[src/rtl/dac_ser_pkg.sv]
// Shared types and helpers for the dac_ser serializer.
// Frame length depends on DAC_SER_PARITY_EN (adds one even-parity bit).
package dac_ser_pkg;

  typedef enum logic [1:0] {
    IDLE,
    SHIFT,
    LATCH
  } state_e;

  function automatic int unsigned frame_bits(input int unsigned width);
`ifdef DAC_SER_PARITY_EN
    return width + 1;
`else
    return width;
`endif
  endfunction

endpackage

[src/rtl/dac_ser_bit_timer.sv]
// Per-bit timer: counts 0..DIV-1 while enabled, giving the sclk phase and an
// end-of-bit strobe.
module dac_ser_bit_timer #(
  parameter int unsigned DIV = 4
) (
  input  logic clk,
  input  logic rst,
  input  logic en,
  input  logic clr,
  output logic phase,
  output logic bit_done
);

  localparam int unsigned CntW = $clog2(DIV);
  localparam logic [CntW-1:0] Last = CntW'(DIV - 1);
  localparam logic [CntW-1:0] Half = CntW'(DIV / 2);

  logic [CntW-1:0] cnt_q, cnt_d;

  always_comb begin
    cnt_d = cnt_q;
    if (clr) begin
      cnt_d = '0;
    end else if (en) begin
      cnt_d = (cnt_q == Last) ? '0 : cnt_q + 1'b1;
    end
  end

  always_ff @(posedge clk) begin
    if (rst) begin
      cnt_q <= '0;
    end else begin
      cnt_q <= cnt_d;
    end
  end

  // sclk low for the first half of the bit, high for the second
  assign phase    = (cnt_q >= Half);
  assign bit_done = en && !clr && (cnt_q == Last);

endmodule

[src/rtl/dac_ser.sv]
// Serializer for the off-chip DAC: each enable toggle sends one MSB-first frame
// followed by a latch pulse. Optional even parity bit with DAC_SER_PARITY_EN.
module dac_ser
  import dac_ser_pkg::*;
#(
  parameter int unsigned WIDTH = 8,
  parameter int unsigned DIV   = 4
) (
  input  logic             clk,
  input  logic             rst,
  input  logic [WIDTH-1:0] code_i,
  input  logic             enable_i,
  input  logic             clr_ovr_i,
  output logic             sdata_o,
  output logic             sclk_o,
  output logic             sync_o,
  output logic             latch_o,
  output logic             busy_o,
  output logic             overrun_o
);

  localparam int unsigned FrameBits = frame_bits(WIDTH);
  localparam int unsigned BcW       = $clog2(FrameBits + 1);
  localparam logic [BcW-1:0] LastBit = BcW'(FrameBits - 1);

  state_e               state_q, state_d;
  logic                 enable_q;
  logic [FrameBits-1:0] sreg_q, sreg_d;
  logic [BcW-1:0]       bit_cnt_q, bit_cnt_d;
  logic                 overrun_q, overrun_d;
  logic                 trigger;
  logic                 phase, bit_done;
  logic [FrameBits-1:0] frame_word;

  assign trigger = enable_i ^ enable_q;

`ifdef DAC_SER_PARITY_EN
  assign frame_word = {code_i, ^code_i};
`else
  assign frame_word = code_i;
`endif

  dac_ser_bit_timer #(
    .DIV(DIV)
  ) u_bit_timer (
    .clk      (clk),
    .rst      (rst),
    .en       (state_q == SHIFT),
    .clr      (state_q != SHIFT),
    .phase    (phase),
    .bit_done (bit_done)
  );

  always_comb begin
    state_d   = state_q;
    sreg_d    = sreg_q;
    bit_cnt_d = bit_cnt_q;
    sdata_o   = 1'b0;
    sclk_o    = 1'b0;
    sync_o    = 1'b0;
    latch_o   = 1'b0;
    busy_o    = 1'b0;
    unique case (state_q)
      IDLE: begin
        if (trigger) begin
          sreg_d    = frame_word;
          bit_cnt_d = '0;
          state_d   = SHIFT;
        end
      end
      SHIFT: begin
        sync_o  = 1'b1;
        busy_o  = 1'b1;
        sdata_o = sreg_q[FrameBits-1];
        sclk_o  = phase;
        if (bit_done) begin
          sreg_d    = sreg_q << 1;
          bit_cnt_d = bit_cnt_q + 1'b1;
          if (bit_cnt_q == LastBit) begin
            state_d = LATCH;
          end
        end
      end
      LATCH: begin
        latch_o = 1'b1;
        busy_o  = 1'b1;
        state_d = IDLE;
      end
      default: state_d = IDLE;
    endcase
  end

  // A trigger outside IDLE is dropped; flagging it takes priority over a clear
  always_comb begin
    overrun_d = overrun_q;
    if (trigger && (state_q != IDLE)) begin
      overrun_d = 1'b1;
    end else if (clr_ovr_i) begin
      overrun_d = 1'b0;
    end
  end

  always_ff @(posedge clk) begin
    if (rst) begin
      state_q   <= IDLE;
      enable_q  <= 1'b0;
      sreg_q    <= '0;
      bit_cnt_q <= '0;
      overrun_q <= 1'b0;
    end else begin
      state_q   <= state_d;
      enable_q  <= enable_i;
      sreg_q    <= sreg_d;
      bit_cnt_q <= bit_cnt_d;
      overrun_q <= overrun_d;
    end
  end

  assign overrun_o = overrun_q;

endmodule

[config.mk]
export PLATFORM = ihp-sg13g2
export DESIGN_NAME = dac_ser
export DESIGN_NICKNAME = d
export VERILOG_FILES = /design/src/rtl/dac_ser_pkg.sv /design/src/rtl/dac_ser_bit_timer.sv /design/src/rtl/dac_ser.sv
export SDC_FILE = /design/constraint.sdc
export NUM_CORES = 1
export LEC_CHECK = 0
export BUFFER_PORTS_ARGS = -buffer_cell sg13g2_buf_4
export CELL_PAD_IN_SITES_DETAIL_PLACEMENT = 1
export CELL_PAD_IN_SITES_GLOBAL_PLACEMENT = 1
export CORE_AREA = 20 20 83 86
export DETAILED_ROUTE_END_ITERATION = 10
export DIE_AREA = 0 0 103 106
export MAX_ROUTING_LAYER = Metal4
export PLACE_DENSITY = 0.76
export SYNTH_ARGS = -nofsm -noshare
export SYNTH_HDL_FRONTEND = slang
export SYNTH_SLANG_ARGS = --single-unit
[constraint.sdc]
create_clock -name clk -period 2.05 [get_ports clk]
set_clock_uncertainty 0.05 [all_clocks]
set_input_delay 0.205 -clock clk [delete_from_list [all_inputs] [get_ports clk]]
set_output_delay 0.205 -clock clk [all_outputs]
set_load 0.01 [all_outputs]
[ihp-sg13g2_excerpts/config.mk]
# Excerpt of ihp-sg13g2/config.mk
# The design's config.mk overrides what is set with ?=.
export DONT_USE_CELLS += \
sg13g2_lgcp_1 \
sg13g2_sighold \
sg13g2_slgcp_1 \
sg13g2_dfrbp_2
export CORE_MARGIN ?= 17.5
export PLACE_DENSITY ?= 0.65
export MIN_ROUTING_LAYER    ?= Metal2
export MAX_ROUTING_LAYER    ?= Metal5
[ihp-sg13g2_excerpts/tech.lef]
# Excerpt of ihp-sg13g2/lef/sg13g2_tech.lef
LAYER Metal1
  TYPE ROUTING ;
  DIRECTION HORIZONTAL ;
  PITCH 0.42 ;
  WIDTH 0.16 ;
END Metal1
LAYER Metal2
  TYPE ROUTING ;
  DIRECTION VERTICAL ;
  PITCH 0.48 ;
  WIDTH 0.20 ;
END Metal2
LAYER Metal3
  TYPE ROUTING ;
  DIRECTION HORIZONTAL ;
  PITCH 0.42 ;
  WIDTH 0.20 ;
END Metal3
LAYER Metal4
  TYPE ROUTING ;
  DIRECTION VERTICAL ;
  PITCH 0.48 ;
  WIDTH 0.20 ;
END Metal4
LAYER Metal5
  TYPE ROUTING ;
  DIRECTION HORIZONTAL ;
  PITCH 0.42 ;
  WIDTH 0.20 ;
END Metal5
# Excerpt of ihp-sg13g2/lef/sg13g2_stdcell.lef
SITE CoreSite
  CLASS CORE ;
  SIZE 0.48 BY 3.78 ;
END CoreSite
[ihp-sg13g2_excerpts/setRC.tcl]
# Excerpt of ihp-sg13g2/setRC.tcl
# kohm/um and pF/um, for estimates until the routed wires are extracted.
set_layer_rc -layer Metal2 -resistance 2.53519E-03 -capacitance 1.69121E-04
set_layer_rc -layer Metal3 -resistance 1.54329E-03 -capacitance 1.82832E-04
set_layer_rc -layer Metal4 -resistance 6.31424E-04 -capacitance 1.66454E-04
set_layer_rc -layer Metal5 -resistance 6.84051E-04 -capacitance 8.57431E-05
set_wire_rc -signal -resistance 2.07259E-03 -capacitance 1.73072E-04
set_wire_rc -clock -resistance 2.48603E-03 -capacitance 1.44812E-04
[ihp-sg13g2_excerpts/cells.lib]
/* Excerpt of the cell library that the flow read, with its values unchanged. It holds, for a
   selection of cell families, the type with the most instances after synthesis. It also covers part
   of the worst setup path after layout. Some of that path's arcs have their delay table, in full.
   Of an arc's conditions, only those that set its delay on the path are kept. Other cells,
   attributes and tables are omitted. */
/* ihp-sg13g2/lib/sg13g2_stdcell_typ_1p20V_25C.lib */
library (sg13g2_stdcell_typ_1p20V_25C) {
  delay_model : table_lookup;
  capacitive_load_unit (1,pf);
  leakage_power_unit : "1pW";
  time_unit : "1ns";
  voltage_unit : "1V";
  input_threshold_pct_fall : 50;
  input_threshold_pct_rise : 50;
  nom_temperature : 25;
  nom_voltage : 1.2;
  output_threshold_pct_fall : 50;
  output_threshold_pct_rise : 50;
  slew_lower_threshold_pct_fall : 20;
  slew_lower_threshold_pct_rise : 20;
  slew_upper_threshold_pct_fall : 80;
  slew_upper_threshold_pct_rise : 80;
  operating_conditions (sg13g2_stdcell_typ_1p20V_25C) {
    process : 1;
    temperature : 25;
    voltage : 1.2;
  }
  lu_table_template (TIMING_DELAY_7x7ds1) {
    variable_1 : input_net_transition;
    variable_2 : total_output_net_capacitance;
  }
  cell (sg13g2_a21oi_1) {
    area : 9.072;
    cell_leakage_power : 114.477;
    pin (Y) {
      direction : "output";
      function : "!((A1*A2)+B1)";
      timing () {
        related_pin : "B1";
        timing_sense : negative_unate;
        timing_type : combinational;
        when : "(A1 * !A2)";
        cell_rise (TIMING_DELAY_7x7ds1) {
          index_1 ("0.0186, 0.0966, 0.174, 0.3294, 0.6408, 1.263, 2.5074");
          index_2 ("0.001, 0.0234, 0.039, 0.0648, 0.108, 0.18, 0.3");
          values ( \
            "0.0442518, 0.177882, 0.26846, 0.41776, 0.667508, 1.08338, 1.7764", \
            "0.0714742, 0.213119, 0.303945, 0.453705, 0.703854, 1.11994, 1.81422", \
            "0.0880628, 0.246723, 0.338496, 0.488213, 0.738568, 1.15557, 1.84807", \
            "0.110441, 0.306734, 0.407092, 0.56081, 0.811394, 1.22783, 1.92065", \
            "0.141166, 0.397947, 0.520893, 0.695059, 0.958079, 1.3774, 2.0701", \
            "0.181362, 0.523613, 0.681658, 0.900786, 1.2082, 1.66193, 2.36418", \
            "0.233712, 0.687653, 0.901985, 1.1898, 1.58521, 2.13159, 2.91669" \
          );
        }
      }
    }
    pin (A1) {
      direction : "input";
      capacitance : 0.00301392;
      rise_capacitance : 0.00298592;
      fall_capacitance : 0.00304192;
    }
    pin (A2) {
      direction : "input";
      capacitance : 0.00304949;
      rise_capacitance : 0.00309582;
      fall_capacitance : 0.00300316;
    }
    pin (B1) {
      direction : "input";
      capacitance : 0.00287829;
      rise_capacitance : 0.0029488;
      fall_capacitance : 0.00280779;
    }
  }
  cell (sg13g2_dfrbpq_1) {
    area : 48.9888;
    cell_leakage_power : 510.516;
    pin (Q) {
      direction : "output";
      function : "IQ";
    }
    pin (CLK) {
      direction : "input";
      capacitance : 0.00276968;
      rise_capacitance : 0.00296935;
      fall_capacitance : 0.00253673;
    }
    pin (D) {
      direction : "input";
      capacitance : 0.00141962;
      rise_capacitance : 0.00140953;
      fall_capacitance : 0.00142972;
    }
    pin (RESET_B) {
      direction : "input";
      capacitance : 0.00508666;
      rise_capacitance : 0.00509659;
      fall_capacitance : 0.00507838;
    }
    ff (IQ,IQN) {
      clear : "RESET_B'";
      clocked_on : "CLK";
      next_state : "D";
    }
  }
  cell (sg13g2_nor2_1) {
    area : 7.2576;
    cell_leakage_power : 82.9235;
    pin (Y) {
      direction : "output";
      function : "!(A+B)";
    }
    pin (A) {
      direction : "input";
      capacitance : 0.00304068;
      rise_capacitance : 0.00301218;
      fall_capacitance : 0.00306918;
    }
    pin (B) {
      direction : "input";
      capacitance : 0.00291906;
      rise_capacitance : 0.00299277;
      fall_capacitance : 0.00284534;
    }
  }
  cell (sg13g2_o21ai_1) {
    area : 9.072;
    cell_leakage_power : 126.64;
    pin (Y) {
      direction : "output";
      function : "!((A1+A2)*B1)";
      timing () {
        related_pin : "A1";
        timing_sense : negative_unate;
        timing_type : combinational;
        cell_fall (TIMING_DELAY_7x7ds1) {
          index_1 ("0.0186, 0.0966, 0.174, 0.3294, 0.6408, 1.263, 2.5074");
          index_2 ("0.001, 0.0234, 0.039, 0.0648, 0.108, 0.18, 0.3");
          values ( \
            "0.0463427, 0.141384, 0.206096, 0.312835, 0.491527, 0.788969, 1.28459", \
            "0.0732122, 0.176555, 0.241735, 0.348663, 0.527427, 0.824863, 1.32033", \
            "0.089886, 0.206298, 0.274053, 0.382101, 0.560917, 0.858647, 1.35448", \
            "0.11147, 0.254549, 0.329951, 0.444608, 0.626838, 0.925009, 1.42063", \
            "0.137592, 0.328458, 0.419869, 0.550991, 0.749079, 1.05726, 1.55546", \
            "0.166737, 0.433131, 0.552685, 0.716619, 0.949946, 1.29328, 1.81636", \
            "0.199399, 0.565233, 0.732938, 0.954609, 1.25187, 1.66783, 2.264" \
          );
        }
      }
    }
    pin (A1) {
      direction : "input";
      capacitance : 0.00337155;
      rise_capacitance : 0.00346418;
      fall_capacitance : 0.00327892;
    }
    pin (A2) {
      direction : "input";
      capacitance : 0.0033406;
      rise_capacitance : 0.00352754;
      fall_capacitance : 0.00315366;
    }
    pin (B1) {
      direction : "input";
      capacitance : 0.00320963;
      rise_capacitance : 0.00329962;
      fall_capacitance : 0.00311964;
    }
  }
}
; Cells and area after synthesis, for the excerpt's cell types
[synth_cells_by_type]
columns = cell, n, area_um2
row1 = a21oi_1, 19, 172.4
row2 = dfrbpq_1, 18, 881.8
row3 = o21ai_1, 10, 90.7
row4 = nor2_1, 9, 65.3
row5 = other types (21), 45, 468.0
row6 = total, 101, 1678.2

; Cell delays on the worst setup path of the routed design
; Loads are pin plus wire capacitance. Wire resistance can move a delay away from a plain table lookup.
[layout_path_start]
path_kind = register -> register
launch_clock_arrival_ns = 0.1929
[layout_arcs]
columns = cell, pins, edges, wire_delay_in_ns, in_slew_ns, load_pF, cell_delay_ns, out_arrival_ns
row1 = dfrbpq_1, CLK to Q, rise to rise, 0.0000, 0.0594, 0.0156, 0.2185, 0.4114
row2 = nand2b_2, A_N to Y, rise to rise, 0.0001, 0.0714, 0.0331, 0.1426, 0.5542
row3 = inv_4, A to Y, rise to fall, 0.0002, 0.0855, 0.0068, 0.0348, 0.5892
row4 = a22oi_1, B2 to Y, fall to rise, 0.0000, 0.0225, 0.0345, 0.2472, 0.8364
row5 = buf_1, A to X, rise to rise, 0.0003, 0.3147, 0.0344, 0.2301, 1.0668
row6 = buf_1, A to X, rise to rise, 0.0002, 0.1466, 0.0172, 0.1447, 1.2117
row7 = o21ai_1, A1 to Y, rise to fall, 0.0002, 0.0797, 0.0058, 0.0892, 1.3011
row8 = a21oi_1, B1 to Y, fall to rise, 0.0001, 0.0705, 0.0041, 0.0818, 1.3830
[layout_capture]
arrival_time_ns = 1.3830
required_time_ns = 2.0666
setup_slack_ns = 0.6835

==> results.json <==
{
  "grt_overflow": 0,
  "antenna_found_initial": 0,
  "cts_sinks": 18,
  "cts_setup_buffers": 0,
  "crit_path_top_delay_cell": "a22oi_1",
  "crit_path_frequent_cell": "buf_1",
  "wl_um": 3000,
  "setup_viol": 0,
  "whs_ns": 0.0911,
  "die_w_um": 103,
  "slowest_delay_ns": 0.25,
  "crit_type": "reg2reg",
  "yosys.area_share.simple_pct": 17.3,
  "drv_fanout": 0,
  "clockBufferDepth": 2,
  "grt_pass1_vias": 808,
  "ys_seq_elements": 18,
  "power_density_nw_per_um2": 358,
  "cts-resized-gates": 0,
  "final.setup.tns_ns": 0,
  "outcome": "finished clean",
  "avgSynthCellArea_sq_um": 16.6,
  "vias_per_cell": 5.16,
  "synth_compound_area_share_pct": 17.0,
  "crit_start": "state_q[1]",
  "ys_seq_area_share_pct": 52.5,
  "grt_start_max_net_pins": 9,
  "worst_pin_slew_ns": 0.315,
  "antennaDiodeCount": 0,
  "grt_pass1_wl_um": 5030,
  "cts_max_level": 2,
  "end_kind": "register",
  "path_clk_slew_ns": 0.06,
  "final_cell_area_sq_um": 2040,
  "critical_path_buf_inv_count": 3,
  "slew_viol_final": 0,
  "gp_congestion": 0.598,
  "period_share_pct": 66.7,
  "ios": 18,
  "rr_startpoint": "state_q[1]",
  "layout.nets": 155,
  "worst-path-max-fanout": 8,
  "period_needed_ns": 1.37,
  "cts_hold_buf": 0,
  "cap_violations": 0,
  "synth_comb_area_leader": "simple AND/OR/NAND/NOR gates",
  "core-area_sq_um": 3770,
  "relSlewSlack_pct": 87.5,
  "port_buffers": 17,
  "via_count": 738,
  "cts_tree": "done",
  "placed_cells": 136,
  "dpl-instance-area_sq_um": 1980,
  "cts_buffers": 5,
  "wl_per_cell_um": 21.0,
  "clk_latency_ns": 0.19,
  "finalHoldViolCount": 0,
  "nWellTaps": 0,
  "p_leak_nw": 102,
  "track_usage_pct": 6.09,
  "synthCells": 101,
  "drt_iter0_drc": 32,
  "syn2layout_area_growth_pct": 21.6,
  "clock-root-buffer": "buf_2",
  "crit_required_ns": 2.07,
  "hold_start": "rst",
  "rows": 16,
  "layout_common_cells": "a21oi_1 (19), dfrbpq_1 (18), tiehi (18)",
  "yosysWarnings": 1,
  "start_util_pct": 44.5,
  "drc": 0,
  "place_hpwl_um": 2420,
  "rsz0062_at_grt": "no",
  "synth_cell_types": 25,
  "final_common_cell": "a21oi_1",
  "detail-route-antenna-nets": 0,
  "vdd_drop_max_mv": 1.67,
  "fmax_ghz": 0.732,
  "firstDrtPassIters": 4,
  "crit_arrival_ns": 1.38,
  "crit_chain": "nand2b_2 > inv_4 > a22oi_1 > buf_1 > buf_1 > o21ai_1 > a21oi_1",
  "syn_area_sq_um": 1680,
  "muxShareOfSynthArea_pct": 1.08,
  "fin_cells": 143,
  "drive_gt1_share_pct": 16.8,
  "synth_xor_area_share_pct": 1.73,
  "die_h_um": 106,
  "post-route-util_pct": 54.1,
  "hold_class": "in2reg",
  "die-area_sq_um": 10900,
  "start_kind": "register",
  "cp_top_family": "compound AO/OA/AOI/OAI gates"
}
-- path summary, 6_finish.rpt --
check | slack, ns | cells after the start | endpoint
max | 0.68 | 7 | sreg_q[7]
min | 0.09 | 2 | sreg_q[0]
max reg2reg | 0.68 | 7 | sreg_q[7]
min reg2reg | 0.26 | 2 | sreg_q[1]
-- layout make-up --
type	instances	area, sq um
clock inverter	2	10.9
timing repair buffer	23	290
fill	278	1730
tie	18	131
clock buffer	5	45.4
inverter	10	59.9
sequential	18	882
multi-input combinational	67	622
-- flip-flops by register name, summed over array words and instances, names as in the netlist --
name               flops
sreg_q                 8
bit_cnt_q              4
state_q                2
u_bit_timer.cnt_q      2
enable_q               1
overrun_o              1
-- cell families after synthesis --
logic type | count (synthesis)
XOR/XNOR | 2
multiplexers | 1
buffers and inverters | 15
AND/OR/NAND/NOR | 33
AO/OA/AOI/OAI | 31
other | 1
flip-flops | 18
-- cell usage after synthesis --
library cell / number / share of area (%)
a21oi_1: 19 / 10
a22oi_1: 2 / 1.3
and2_1: 2 / 1.1
buf_1: 2 / 0.86
buf_16: 1 / 2.7
buf_8: 2 / 2.8
dfrbpq_1: 18 / 53
inv_1: 9 / 2.9
inv_4: 1 / 0.65
mux2_1: 1 / 1.1
nand2_1: 4 / 1.7
nand2b_1: 1 / 0.54
nand2b_2: 1 / 0.86
nand3_1: 2 / 1.1
nand4_1: 2 / 1.3
nor2_1: 9 / 3.9
nor2b_1: 4 / 2.2
nor3_1: 4 / 2.2
nor4_1: 1 / 0.65
o21ai_1: 10 / 5.4
or2_1: 2 / 1.1
or3_1: 1 / 0.76
tiehi: 1 / 0.43
xnor2_1: 1 / 0.86
xor2_1: 1 / 0.86
-- routing by layer --
layer | wire length [um] | share of wire (%) | GRT usage, %
Metal5 | 0 | 0 | -
Metal4 | 22 | 0.73 | 0
Metal3 | 1120 | 37 | 6.06
Metal2 | 1850 | 62 | 12.2
-- where the power goes --
part           total (mW)  internal (mW)  switching, mW
sequential          0.508          0.502        0.00640
clock               0.133         0.0515         0.0819
combinational      0.0891         0.0377         0.0513
-- stage by stage --
stage / power [mW] / worst slack, ns
finish: 0.731 / 0.684
global route: 0.762 / 0.537
CTS: 0.733 / 0.683
detailed placement: 0.606 / 0.629
global placement: 0.601 / 0.716
floorplan: 0.587 / 1.10
Power figures use the tool's default switching activity.
